### src/rtl/intel_fpga_shared_mem_pkg.sv
// Shared definitions for the shared-memory Avalon-MM port: FSM state type
// and the per-lane byte-enable merge used by the read-modify-write path.
package intel_fpga_shared_mem_pkg;

  // Byte lane width; the data width is a whole number of these lanes.
  localparam int LANE_W = 8;

  typedef enum logic [2:0] {
    ST_IDLE     = 3'd0,
    ST_RD_BURST = 3'd1,
    ST_WR_BURST = 3'd2,
    ST_RMW_RD   = 3'd3,
    ST_RMW_WR   = 3'd4
  } t_avmm_port_state;

  // Select the new lane when its byte enable is set, else keep the old lane.
  function automatic logic [LANE_W-1:0] merge_be(
    input logic [LANE_W-1:0] old_lane,
    input logic [LANE_W-1:0] new_lane,
    input logic              be
  );
    return be ? new_lane : old_lane;
  endfunction

endpackage

### src/rtl/intel_fpga_shared_mem_be_merge.sv
// Combinational byte-lane merge: enabled lanes come from new_word, the rest
// from old_word. Used to build the write-back word of a partial write.
module intel_fpga_shared_mem_be_merge
  import intel_fpga_shared_mem_pkg::*;
#(
  parameter int P_DATA_WIDTH = 32
) (
  input  logic [P_DATA_WIDTH-1:0]   old_word,
  input  logic [P_DATA_WIDTH-1:0]   new_word,
  input  logic [P_DATA_WIDTH/8-1:0] be,
  output logic [P_DATA_WIDTH-1:0]   merged_word
);

  for (genvar i = 0; i < P_DATA_WIDTH / LANE_W; i++) begin : g_lane
    assign merged_word[i*LANE_W +: LANE_W] =
      merge_be(old_word[i*LANE_W +: LANE_W], new_word[i*LANE_W +: LANE_W], be[i]);
  end

endmodule

### src/rtl/intel_fpga_shared_mem_avmm_port.sv
// Avalon-MM agent for one port of the shared-memory dual-port RAM. Accepts
// read/write bursts, emulates byte enables with read-modify-write, and drives
// the RAM port with registered addr/data/re/we.
module intel_fpga_shared_mem_avmm_port
  import intel_fpga_shared_mem_pkg::*;
#(
  parameter int P_ADDR_WIDTH  = 4,
  parameter int P_DATA_WIDTH  = 32,
  parameter int P_BURST_WIDTH = 4
) (
  input  logic                      clk,
  input  logic                      rst,
  input  logic [P_ADDR_WIDTH-1:0]   avs_address,
  input  logic                      avs_read,
  input  logic                      avs_write,
  input  logic [P_DATA_WIDTH-1:0]   avs_writedata,
  input  logic [P_DATA_WIDTH/8-1:0] avs_byteenable,
  input  logic [P_BURST_WIDTH-1:0]  avs_burstcount,
  output logic                      avs_waitrequest,
  output logic [P_DATA_WIDTH-1:0]   avs_readdata,
  output logic                      avs_readdatavalid,
  output logic [P_ADDR_WIDTH-1:0]   mem_addr,
  output logic [P_DATA_WIDTH-1:0]   mem_data_in,
  output logic                      mem_re,
  output logic                      mem_we,
  input  logic [P_DATA_WIDTH-1:0]   mem_data_out
);

  localparam int BE_W = P_DATA_WIDTH / 8;
  localparam logic [P_ADDR_WIDTH-1:0]  ONE_A = P_ADDR_WIDTH'(1);
  localparam logic [P_BURST_WIDTH-1:0] ONE_B = P_BURST_WIDTH'(1);

  t_avmm_port_state          state_q, state_d;
  logic [P_ADDR_WIDTH-1:0]   addr_q;       // address of the next burst beat
  logic [P_BURST_WIDTH-1:0]  rem_q;        // beats still to come in this burst
  logic [P_DATA_WIDTH-1:0]   wdata_q;      // write data held across RMW
  logic [BE_W-1:0]           be_q;         // byte enables held across RMW
  logic [P_DATA_WIDTH-1:0]   mem_wdata_q;  // full-word write data register
  logic                      rdv_q;
  logic [P_DATA_WIDTH-1:0]   merged_word;

  logic                      wr_accept;
  logic                      rd_accept;
  logic                      be_full;
  logic                      be_none;
  logic [P_ADDR_WIDTH-1:0]   beat_addr;
  logic [P_BURST_WIDTH-1:0]  rem_next;

  intel_fpga_shared_mem_be_merge #(
    .P_DATA_WIDTH (P_DATA_WIDTH)
  ) u_be_merge (
    .old_word    (mem_data_out),
    .new_word    (wdata_q),
    .be          (be_q),
    .merged_word (merged_word)
  );

  // Decode the host request: acceptance, byte-enable class, beat address and count.
  always_comb begin
    wr_accept = avs_write && !avs_waitrequest;
    rd_accept = avs_read && !avs_write && !avs_waitrequest && (state_q == ST_IDLE);
    be_full   = &avs_byteenable;
    be_none   = ~|avs_byteenable;
    beat_addr = (state_q == ST_IDLE) ? avs_address : addr_q;
    if (state_q == ST_IDLE)
      rem_next = (avs_burstcount == '0) ? '0 : avs_burstcount - ONE_B;
    else
      rem_next = rem_q - ONE_B;
  end

  // State register.
  always_ff @(posedge clk) begin
    // NOTE: sequential state uses non-blocking assignments so every flop
    // samples pre-edge values regardless of block evaluation order.
    if (rst) state_q <= ST_IDLE;
    else     state_q <= state_d;
  end

  // Next-state logic.
  always_comb begin
    // NOTE: default assignment first so no path leaves state_d unassigned
    // (which would infer a latch).
    state_d = state_q;
    case (state_q)
      ST_IDLE, ST_WR_BURST: begin
        if (wr_accept) begin
          if (!be_full && !be_none)   state_d = ST_RMW_RD;
          else if (rem_next != '0)    state_d = ST_WR_BURST;
          else                        state_d = ST_IDLE;
        end else if (rd_accept) begin
          state_d = ST_RD_BURST;
        end
      end
      ST_RD_BURST: if (rem_q == '0) state_d = ST_IDLE;
      ST_RMW_RD:   state_d = ST_RMW_WR;
      ST_RMW_WR:   state_d = (rem_q != '0) ? ST_WR_BURST : ST_IDLE;
      default:     state_d = ST_IDLE;
    endcase
  end

  // Burst bookkeeping and registered RAM-side command outputs.
  always_ff @(posedge clk) begin
    if (rst) begin
      addr_q      <= '0;
      rem_q       <= '0;
      wdata_q     <= '0;
      be_q        <= '0;
      mem_addr    <= '0;
      mem_wdata_q <= '0;
      mem_re      <= 1'b0;
      mem_we      <= 1'b0;
      rdv_q       <= 1'b0;
    end else begin
      mem_re <= 1'b0;
      mem_we <= 1'b0;
      // Read data returns the cycle after each read issue of a burst.
      rdv_q  <= (state_q == ST_RD_BURST);
      case (state_q)
        ST_IDLE, ST_WR_BURST: begin
          if (wr_accept) begin
            addr_q  <= beat_addr + ONE_A;
            rem_q   <= rem_next;
            wdata_q <= avs_writedata;
            be_q    <= avs_byteenable;
            if (be_full) begin
              mem_we      <= 1'b1;
              mem_addr    <= beat_addr;
              mem_wdata_q <= avs_writedata;
            end else if (!be_none) begin
              mem_re   <= 1'b1;
              mem_addr <= beat_addr;
            end
          end else if (rd_accept) begin
            mem_re   <= 1'b1;
            mem_addr <= avs_address;
            addr_q   <= avs_address + ONE_A;
            rem_q    <= rem_next;
          end
        end
        ST_RD_BURST: begin
          if (rem_q != '0) begin
            mem_re   <= 1'b1;
            mem_addr <= addr_q;
            addr_q   <= addr_q + ONE_A;
            rem_q    <= rem_q - ONE_B;
          end
        end
        // Write-back of the merged word; mem_addr still holds the beat address.
        ST_RMW_RD: mem_we <= 1'b1;
        default: ;
      endcase
    end
  end

  // Host-side handshake, read data gating and RAM write data selection.
  always_comb begin
    avs_waitrequest   = rst || !((state_q == ST_IDLE) || (state_q == ST_WR_BURST));
    avs_readdatavalid = rdv_q;
    avs_readdata      = rdv_q ? mem_data_out : '0;
    // The old word is only available from the RAM during RMW_WR itself, so the
    // merged word is steered onto mem_data_in in that cycle; mem_we is registered.
    mem_data_in       = (state_q == ST_RMW_WR) ? merged_word : mem_wdata_q;
  end

endmodule

### config.mk
export PLATFORM = asap7
export DESIGN_NAME = intel_fpga_shared_mem_avmm_port
export DESIGN_NICKNAME = d
export VERILOG_FILES = /design/src/rtl/intel_fpga_shared_mem_pkg.sv /design/src/rtl/intel_fpga_shared_mem_be_merge.sv /design/src/rtl/intel_fpga_shared_mem_avmm_port.sv
export SDC_FILE = /design/constraint.sdc
export NUM_CORES = 1
export LEC_CHECK = 0
export BUFFER_PORTS_ARGS = -buffer_cell BUFx4_ASAP7_75t_R
export CAP_MARGIN = 20
export CORE_ASPECT_RATIO = 1.75
export CORE_MARGIN = 0.75
export CORE_UTILIZATION = 35
export CORNER = WC
export CTS_BUF_LIST = BUFx8_ASAP7_75t_R
export DETAILED_ROUTE_END_ITERATION = 10
export HOLD_SLACK_MARGIN = 8.0
export SLEW_MARGIN = 20
export SYNTH_ARGS = -nofsm -noshare
export SYNTH_HDL_FRONTEND = slang
export SYNTH_SLANG_ARGS = --single-unit
### constraint.sdc
# times in ps, capacitances in fF
create_clock -name clk -period 763 [get_ports clk]
set_input_delay 0 -clock clk [delete_from_list [all_inputs] [get_ports clk]]
set_output_delay 0 -clock clk [all_outputs]
set_load 2 [all_outputs]
Yosys cells after proc, flatten, opt, wreduce, memory -nomap -nowiden

Cells that the tools add are included.

Register bits after elaboration: 86
Input bits: 80

Add/subtract/negate cells: 5
Eq/ne operators: 8
Multiplexer cells: 39
Reduce and logical (&&, ||, !) cells: 25

Operators by type and width:

| kind                                                | count |
|---|---|
| 2-to-1 mux 32 bit                                   | 2 |
| 2-to-1 mux 4 bit                                    | 14 |
| 2-to-1 mux 8 bit                                    | 4 |
| one-hot mux 4 bit (2 select lines)                  | 3 |
| adder 4 x 1 -> 4 bit, second input constant         | 3 |
| one-hot mux 3 bit (4 select lines)                  | 1 |
| 2-to-1 mux 3 bit                                    | 3 |
| zero test 4 bit                                     | 2 |
| AND reduction 4 bit                                 | 2 |
| nonzero test 4 bit                                  | 2 |
| subtractor 4 x 1 -> 4 bit, second input constant    | 2 |
| 2-to-1 mux 1 bit                                    | 7 |
| equality test 3 x 2 -> 1 bit, second input constant | 2 |
| 2-to-1 mux 2 bit                                    | 3 |
| AND reduction 6 bit                                 | 1 |
| logical AND 1 bit                                   | 5 |
| zero test 1 bit                                     | 4 |
| != test 2 bit, second input constant                | 2 |
| != test 4 bit, second input constant                | 1 |
| one-hot mux 1 bit (2 select lines)                  | 2 |
| AND reduction 2 bit                                 | 2 |
| OR reduction 4 bit                                  | 1 |
| equality test 3 x 1 -> 1 bit, second input constant | 1 |
| equality test 3 bit, second input constant          | 1 |
| 6 further kinds                                     | 7 |

Depth between registers and ports, before layout

Gate-level depths: netlist of run 1.

Depth after elaboration: 10
Mapped depth: 11
Depth with buffers taken out: 6

By module

From an unflattened synthesis of run 1, not the netlist that was laid out.

Cell total of the unflattened synthesis: 625
Area total of the unflattened synthesis: 71.588 sq um

By module, submodules not included:

| module                          | instances | cells an instance | area an instance (sq um) | sequential area each (sq um) |
|---|---|---|---|---|
| intel_fpga_shared_mem_avmm_port | 1         | 557               | 65.289                   | 25.078 |
| intel_fpga_shared_mem_be_merge  | 1         | 68                | 6.299                    | 0.000 |

Worst setup path before layout of run 1

OpenSTA, ideal clock, no wires.

Path type: flip-flop to flip-flop
Start: register rem_q[0]
End: register mem_addr[2]
Arrival: 416.3 ps
Data required time: 736.2 ps
Path slack: 319.8 ps
Cell stages (with the launch flop): 10
Clock period less this slack: 443.2 ps
Cell sequence: DFFHQNx1 AND4x1 OR3x2 OA21x2 BUFx6f AO21x1 BUFx6f NAND2x1 OA211x2 BUFx6f

Cells in the longest elaborated chain, start to end: 3

RTL lines:

| what                                 | line                                   | source |
|---|---|---|
| start: declaration                   | intel_fpga_shared_mem_avmm_port.sv:35  | `logic [P_BURST_WIDTH-1:0] rem_q;` |
| start signal: assignment             | intel_fpga_shared_mem_avmm_port.sv:122 | `rem_q <= rem_next;` |
| start signal: assignment             | intel_fpga_shared_mem_avmm_port.sv:137 | `rem_q <= rem_next;` |
| start signal: assignment             | intel_fpga_shared_mem_avmm_port.sv:145 | `rem_q <= rem_q - ONE_B;` |
| nonzero test 4 bit                   | intel_fpga_shared_mem_avmm_port.sv:141 | `if (rem_q != '0) begin` |
| != test 2 bit (no source line)       | -                                      |  |
| AND reduction 4 bit (no source line) | -                                      |  |
| end signal: assignment               | intel_fpga_shared_mem_avmm_port.sv:131 | `mem_addr <= beat_addr;` |
| end signal: assignment               | intel_fpga_shared_mem_avmm_port.sv:135 | `mem_addr <= avs_address;` |
| end signal: assignment               | intel_fpga_shared_mem_avmm_port.sv:143 | `mem_addr <= addr_q;` |
| end: declaration                     | intel_fpga_shared_mem_avmm_port.sv:22  | `output logic [P_ADDR_WIDTH-1:0] mem_addr,` |

No other way between the ends.
A chain may end at the register's enable or synchronous reset.

Worst setup path in the final report of run 1

Start: register state_q[2]
End: output port mem_data_in[2]

Cells in the longest elaborated chain, start to end: 2

RTL lines:

| what                     | line                                   | source |
|---|---|---|
| start: declaration       | intel_fpga_shared_mem_avmm_port.sv:33  | `t_avmm_port_state state_q, state_d;` |
| start signal: assignment | intel_fpga_shared_mem_avmm_port.sv:76  | `else state_q <= state_d;` |
| equality test 3 bit      | intel_fpga_shared_mem_avmm_port.sv:162 | `mem_data_in = (state_q == ST_RMW_WR) ? merged_word : mem_wdata_q;` |
| 2-to-1 mux 32 bit        | intel_fpga_shared_mem_avmm_port.sv:162 |  |
| end: declaration         | intel_fpga_shared_mem_avmm_port.sv:23  | `output logic [P_DATA_WIDTH-1:0] mem_data_in,` |

No other way between the ends.

==> results of run 1 <==
[path summary, 6_finish.rpt]
kind                   from              to  slack (ps)
max              state_q[2]  mem_data_in[2]         175
min reg2reg     wdata_q[29]     wdata_q[29]          98
max reg2reg      state_q[0]  mem_wdata_q[4]         195
min          avs_address[0]       addr_q[0]          10
[through the flow]
stage	setup slack [ps]	cells	utilization (%)	total power [mW]	hold slack [ps]
floorplan	320	573	-	0.188	17.1
global placement	217	782	41.5	0.205	55.5
detailed placement	206	782	41.5	0.205	55.8
CTS	171	871	45.1	0.283	8.08
global route	144	878	45.5	0.291	8.03
finish	175	878	45.5	0.282	9.65
[worst register-to-register path: cells and delay by family, from the launching register on]
kind | cells | stage delay (ps)
AO/OA/AOI/OAI | 1 | 63
flip-flops | 1 | 126
AND/OR/NAND/NOR | 4 | 208
buffers and inverters | 2 | 163
[cell families (layout without fill, tap and decap cells)]
group / after synthesis / in the layout
AO/OA/AOI/OAI: 208 / 208
AND/OR/NAND/NOR: 157 / 157
buffers and inverters: 116 / 281
flip-flops: 86 / 86
XOR/XNOR: 6 / 6
[cell usage after synthesis]
cell type | n | area share, %
XOR2x2 | 1 | 0.22
AO221x1 | 1 | 0.20
BUFx6f | 9 | 1.8
INVx2 | 2 | 0.16
OR4x1 | 4 | 0.56
BUFx4f | 2 | 0.32
OA211x2 | 75 | 12
AND4x1 | 4 | 0.56
NAND2x1 | 80 | 9.7
OAI21x1 | 39 | 6.3
NAND2x2 | 1 | 0.20
OR3x2 | 2 | 0.28
OA21x2 | 40 | 5.6
XNOR2x2 | 5 | 1.1
OR3x1 | 8 | 0.97
AOI211x1 | 6 | 1.5
OR2x2 | 4 | 0.48
AO21x1 | 12 | 1.5
BUFx2 | 76 | 7.7
AND5x1 | 1 | 0.16
AND3x1 | 10 | 1.2
AOI221x1 | 1 | 0.28
INVx1 | 24 | 1.5
BUFx3 | 3 | 0.36
NOR2x1 | 7 | 0.85
DFFHQNx1 | 86 | 35
AND2x2 | 36 | 4.4
AOI21x1 | 34 | 5.5
[routing by layer]
layer  GRT usage [%]  wire length (um)  vias up
M1                 -                 -     2258
M2              16.0               561     3015
M3              18.6               907      299
M4              2.20               132      107
M5              3.18                97        0
M6                 0                 0        0
M7                 0                 0        -
[state kept, by name, summed over array words and instances (netlist names)]
| register | count |
|---|---|
| state_q | 3 |
| be_q | 4 |
| avs_readdatavalid | 1 |
| wdata_q | 32 |
| mem_wdata_q | 32 |
| mem_re | 1 |
| rem_q | 4 |
| addr_q | 4 |
| mem_we | 1 |
| mem_addr | 4 |
[where the power goes]
part           switching, mW  total (mW)  internal, mW  leakage, nW
Sequential            0.0114       0.131         0.119          236
Combinational         0.0317      0.0764        0.0436         1150
Clock                 0.0377      0.0751        0.0374         39.7
[final cells by class]
cell class	count	area, sq um	area share [%]
well taps	140	4.08	4.38
inverters	26	1.17	1.25
repair buffers	239	22.0	23.6
clock inverters	6	0.452	0.484
multi-input cells	371	38.7	41.5
clock buffers	10	1.75	1.88
flip-flops and latches	86	25.1	26.9
==> flow_summary.yaml, run 1 <==
run_status:
  status: "completed"
cts:
  cts_setup_buffers: 0
  clk_latency_ps: 78
  cts_tree: "built"
  hold_buffers: 73
  cts_resized: 0
  cts_inserted_buffers: 9
  cts_num_sinks: 86
  ctsRootBufferMaster: "BUFx8"
  path_clk_slew_ps: 27
  htree_levels: 3
  cts_buffer_depth: 2
synth:
  synth_xor_area_share_pct: 1.33
  synth_compound_area_share_pct: 32.9
  synth_comb_area_leader: "compound AO/OA/AOI/OAI gates"
  synth-seq-cells: 86
  synthCells: 573
  ys_types: 28
  yosys.area_share.simple_pct: 19.3
  ys_seq_area_share_pct: 34.7
  netlist_area_sq_um: 72.3
  yosys_warnings: 1
  avgSynthCellArea_sq_um: 0.126
  synth_fa_ha_area_share_pct: 0
  synth_nets: 653
power_and_ir_drop:
  ir_worst_vdd_uv: 1150
  leakagePower_nw: 1430
  pwr_density_cell_nw_per_um2: 3020
global_routing:
  grt_pass1_vias: 5804
  grt_max_degree: 50
  grt_pass1_wl_um: 2690
  grt_overflow: 0
  grt.total_usage_pct: 8.29
placement:
  place_area_sq_um: 85.1
  hpwl_um: 1220
  portBuffers: 151
  gp_congestion: 0.544
detailed_routing:
  drtAntennaViolNets: 0
  avgViaCountPerCell: 6.47
  drt_pass1_iterations: 2
  wl_per_cell_um: 1.93
  dr.first_iter.drc_count: 80
  drc: 0
  dr_total_vias: 5679
  routed_wirelength_um: 1700
setup_path:
  cp-end-kind: "output pin"
  start_kind: "register"
  path_depth: 6
  required_ps: 763
  arrival_ps: 588
  cp.buffers_inverters: 3
  critical_path_class: "register to output pin"
  slowest_delay_ps: 127
  cp_max_fo: 17
  reg2regPathDepth: 7
  crit_family: "buffers and inverters"
  critPathSlowestCell: "DFFHQNx1"
  path_cells: "INVx1 -> AND3x1 -> BUFx2 -> OA211x2 -> AOI21x1 -> BUFx4"
timing:
  rsz0062_at_grt: "false"
  period_needed_ps: 588
  skew_ps: 5.16
  fmax_mhz: 1700
  worst_slew_margin_rel_pct: 23.8
  finalSetupTns_ps: 0
  tightestPinTransition_ps: 244
  finalHoldViolations: 0
  setup_viol: 0
  min_period_over_period_pct: 77.1
  finalMaxSlewViolations: 0
final_layout:
  fillers: 1059
  fin_area_sq_um: 93.3
  drive_gt1_share_pct: 56.9
  nNetsFinal: 813
  final_common_cell: "BUFx4"
  area_growth_pct: 29.0
  antenna_cells: 0
  layout_common_cells: "BUFx4, DFFHQNx1, BUFx2, NAND2x1, OA211x2"
flow_run:
  maxCapViolCount: 0
floorplan:
  pin_count: 152
  chipWidth_um: 12.4
  initial_core_util_pct: 35.3
  die-area_sq_um: 254
  core_area_sq_um: 205
  rows: 70
  die_h_um: 20.5
min_path:
  whs_path_depth: 4
  hold_class: "primary input to register"
No activity file was read; power rests on OpenSTA's default activity.
==> run 2: changes to the inputs <==
==> constraint.sdc (replaced) <==
# times in ps, capacitances in fF
create_clock -name clk -period 610 [get_ports clk]
set_input_delay 0 -clock clk [delete_from_list [all_inputs] [get_ports clk]]
set_output_delay 0 -clock clk [all_outputs]
set_load 2 [all_outputs]
==> run 2 against run 1 <==
Effect of this change:
- clock power grew 15%
- clock skew is 0.21 ps higher
- cell count fell by 0.57%
- sequential cell count unchanged
- largest cell class unchanged
- worst hold slack better by 2.4 ps
- register-to-register slack worse by 67 ps
- sequential power increased by 24%
- cell area down 0.50%
- highest routed layer unchanged
- combinational power is 25% higher
- largest power group unchanged
- wire length up 0.82%
- utilization fell by 0.23 points
==> flow_summary.yaml, run 2 (same netlist as run 1, synthesis figures left out) <==
final_layout:
  layout_common_cells: "BUFx4, DFFHQNx1, NAND2x1, BUFx2, OA211x2"
  register_area_sq_um: 25.1
  top_regs: "mem_wdata_q (32), wdata_q (32)"
  antenna_cells: 0
  nNetsFinal: 810
  drive_gt1_share_pct: 56.6
  area_growth_pct: 28.4
  final_cells: 873
  fillers: 1072
  fin_util_pct: 45.3
  final_common_cell: "BUFx4"
  multi_input_area_sq_um: 38.7
run_status:
  status: "completed"
placement:
  placedCellCount: 781
  portBuffers: 151
  hpwl_um: 1200
  gp_congestion: 0.543
setup_path:
  critPathSlowestCell: "DFFHQNx1"
  required_ps: 610
  cp_max_fo: 32
  arrival_ps: 527
  critical_path_class: "register to output pin"
  reg2reg_from: "state_q[0]"
  start_kind: "register"
  slowest_delay_ps: 130
  path_cells: "INVx1 -> AND3x1 -> BUFx2 -> OA211x2 -> AOI21x1 -> BUFx4"
  worstSetupStartpoint: "state_q[2]"
  cp-end-kind: "output pin"
timing:
  worst_slew_margin_rel_pct: 25.2
  rsz0062_at_grt: "false"
  tightestPinTransition_ps: 239
  period_needed_ps: 527
  finalMaxSlewViolations: 0
  finalSetupTns_ps: 0
  skew_ps: 5.38
  fmax_mhz: 1900
  setup_viol: 0
  min_period_over_period_pct: 86.4
  finalHoldViolations: 0
floorplan:
  chipWidth_um: 12.4
  rows: 70
  pin_count: 152
  die-area_sq_um: 254
  initial_core_util_pct: 35.3
  die_h_um: 20.5
  core_area_sq_um: 205
min_path:
  hold_class: "primary input to register"
  hold_start: "avs_writedata[18]"
cts:
  cts_num_sinks: 86
  path_clk_slew_ps: 25
  hold_buffers: 74
  cts_buffer_depth: 2
  clk_latency_ps: 77
  cts_resized: 0
  cts_setup_buffers: 0
  cts_tree: "built"
  cts_inserted_buffers: 9
  htree_levels: 3
  ctsRootBufferMaster: "BUFx8"
detailed_routing:
  wl_m4_um: 122
  drc: 0
  dr_total_vias: 5684
  drtAntennaViolNets: 0
  dr.first_iter.drc_count: 96
  routed_wirelength_um: 1710
  avgViaCountPerCell: 6.51
  wl_m3_um: 923
  wl_per_cell_um: 1.96
  drt_pass1_iterations: 4
  wl_m2_um: 569
power_and_ir_drop:
  pwr_density_cell_nw_per_um2: 3710
  power_uw: 345
  ir_worst_vdd_uv: 1540
  leakagePower_nw: 1420
global_routing:
  grt.total_usage_pct: 8.19
  grt_pass1_vias: 5713
  grt_overflow: 0
  grt_pass1_wl_um: 2650
  grt_max_degree: 75
flow_run:
  maxCapViolCount: 0
## run 2: final cells by class
class                   instances  share of cell area [%]
multi-input cells             371                    41.7
flip-flops and latches         86                    27.0
repair buffers                236                    23.5
well taps                     140                    4.40
clock buffers                   9                    1.70
inverters                      26                    1.26
clock inverters                 5                   0.377
## run 2: per-stage QoR
stage | hold slack, ps | area, sq um | setup WS, ps
after floorplan | 17.1 | 72.3 | 167
after global placement | 55.6 | 85.2 | 137
after detailed placement | 55.8 | 85.2 | 130
after CTS | 9.58 | 92.5 | 75.7
after global routing | 8.03 | 92.8 | 54.6
final | 12.1 | 92.8 | 83.3
## run 2: routing by layer
metal | vias up | global-route usage (%) | share of wire, %
M7 | - | 0 | 0
M6 | 0 | 0 | 0
M5 | 0 | 3.21 | 5.7
M4 | 109 | 1.79 | 7.1
M3 | 312 | 18.6 | 54
M2 | 3013 | 15.9 | 33
M1 | 2250 | - | -
## run 2: critical path: cells and delay by family (launching register included)
| family | cells | cell delay [ps] |
|---|---|---|
| buffers and inverters | 3 | 166 |
| flip-flops | 1 | 130 |
| AO/OA/AOI/OAI | 2 | 116 |
| AND/OR/NAND/NOR | 1 | 34 |
## run 2: worst paths after layout
check / to / slack [ps] / cells after the start
max: mem_data_in[21] / 83 / 6
min: mem_wdata_q[18] / 12 / 3
max reg2reg: addr_q[3] / 128 / 6
min reg2reg: wdata_q[10] / 98 / 2
## run 2: report_power, final
group	internal [mW]	switching (mW)	leakage, nW
Clock	0.0416	0.0444	34.7
Combinational	0.0545	0.0396	1150
Sequential	0.149	0.0142	236
==> run 3: changes to the inputs <==
--- a/config.mk
+++ b/config.mk
@@ -7,7 +7,7 @@
 export LEC_CHECK = 0
 export BUFFER_PORTS_ARGS = -buffer_cell BUFx4_ASAP7_75t_R
 export CAP_MARGIN = 20
-export CORE_ASPECT_RATIO = 1.75
+export CORE_ASPECT_RATIO = 0.6
 export CORE_MARGIN = 0.75
 export CORE_UTILIZATION = 35
 export CORNER = WC
==> run 3 against run 2 <==
Effect of this change:
- total power rose by 3.3%
- wire length rose by 1.5%
- clock skew fell by 0.86 ps
- cell area rose by 0.27%
- largest power group unchanged
- largest cell class unchanged
- worst hold slack got worse by 1.3 ps
- clock power rose by 9.2%
==> flow_summary.yaml, run 3 (same netlist as run 1, synthesis figures left out) <==
timing:
  finalSetupTns_ps: 0
  rsz0062_at_grt: "false"
  period_needed_ps: 504
  tightestPinTransition_ps: 242
  setup_viol: 0
  min_period_over_period_pct: 82.6
  finalMaxSlewViolations: 0
  fmax_mhz: 1980
  worst_slew_margin_rel_pct: 24.4
  skew_ps: 4.51
  finalHoldViolations: 0
  holdWs_ps: 10.8
power_and_ir_drop:
  p_seq_share_pct: 45.9
  switchingPower_uw: 105
  ir_worst_vdd_uv: 1480
  p_clk_share_pct: 26.4
  leakagePower_nw: 1450
  pwr-share-comb_pct: 27.7
  swShare_pct: 29.5
  pwr_density_cell_nw_per_um2: 3830
  p_int_uw: 250
  power_uw: 356
floorplan:
  core_area_sq_um: 205
  die-area_sq_um: 253
  pin_count: 152
  rows: 41
  chipWidth_um: 20.1
  die_h_um: 12.6
  initial_core_util_pct: 35.3
placement:
  hpwl_um: 1210
  place_area_sq_um: 83.6
  placedCellCount: 726
  gp_congestion: 0.529
  portBuffers: 151
detailed_routing:
  routed_wirelength_um: 1740
  dr.first_iter.drc_count: 151
  drtAntennaViolNets: 0
  dr_total_vias: 5812
  avgViaCountPerCell: 6.94
  drt_pass1_iterations: 3
  wl_per_cell_um: 2.07
  drc: 0
global_routing:
  grt.total_usage_pct: 8.33
  grt_pass1_vias: 5569
  grt_max_degree: 75
  grt_overflow: 0
  grt_pass1_wl_um: 2720
setup_path:
  arrival_ps: 504
  required_ps: 610
  critical_path_class: "register to output pin"
  cp_max_fo: 17
  start_kind: "register"
  cp-end-kind: "output pin"
final_layout:
  fin_area_sq_um: 93.1
  fillers: 1066
  nNetsFinal: 832
  register_area_sq_um: 25.1
  layout_common_cells: "BUFx4, BUFx2, DFFHQNx1, NAND2x1, OA211x2"
  antenna_cells: 0
  area_growth_pct: 28.7
  top_regs: "mem_wdata_q (32), wdata_q (32)"
  final_cells: 838
  final_common_cell: "BUFx4"
  multi_input_area_sq_um: 38.7
  drive_gt1_share_pct: 58.1
cts:
  cts_buffer_depth: 2
  cts_setup_buffers: 0
  ctsRootBufferMaster: "BUFx8"
  cts_tree: "built"
  cts_inserted_buffers: 9
  path_clk_slew_ps: 26
  clk_latency_ps: 78
  htree_levels: 3
  cts_num_sinks: 86
flow_run:
  maxCapViolCount: 0
run_status:
  status: "completed"
min_path:
  hold_class: "primary input to register"
run 3: routing by layer:
metal | vias to the layer above | track usage (%) | wire length, um
M3 | 330 | 14.6 | 740
M1 | 2295 | - | -
M5 | 0 | 2.25 | 55
M6 | 0 | 0 | 0
M2 | 3105 | 20.8 | 777
M7 | - | 0 | 0
M4 | 82 | 3.24 | 165
run 3: critical path: stages (launching register included):
cell      delay [ps]
DFFHQNx1         131
INVx1             43
AND3x1            40
BUFx2             60
OA211x2           76
AOI21x1           23
BUFx4             47
run 3: final timing paths:
path	start	to	slack [ps]	cells past startpoint
worst max register to register	state_q[0]	addr_q[3]	119	6
worst min register to register	wdata_q[29]	wdata_q[29]	98	2
worst min-delay path	avs_writedata[10]	mem_wdata_q[10]	11	3
worst max-delay path	state_q[2]	mem_data_in[5]	106	6
run 3: area by class of cell:
class                      instances  share of cell area [%]
multi-input combinational        371                    41.6
sequential                        86                    26.9
timing repair buffer             258                    25.3
tap                               82                    2.57
clock buffer                       9                    1.69
inverter                          26                    1.25
clock inverter                     6                   0.627
run 3: power by group through the flow:
stage / combinational, mW / clock, mW / sequential (mW)
CTS: 0.0977 / 0.0956 / 0.163
detailed placement: 0.0887 / 0 / 0.168
global placement: 0.0880 / 0 / 0.168
global route: 0.104 / 0.100 / 0.164
finish: 0.0988 / 0.0939 / 0.163
floorplan: 0.0743 / 0 / 0.161
run 3: through the flow:
step	setup slack, ps	utilization (%)
detailed placement	126	40.8
finish	106	45.4
global placement	137	40.8
CTS	102	44.9
global route	78.0	45.4
floorplan	167	-
run 3: what timing repair did:
action                                  in CTS  in global routing
hold buffers                                87                  8
gates resized for setup                      0                  0
hold endpoints to repair                    73                  8
endpoints found under the setup margin       0                  0
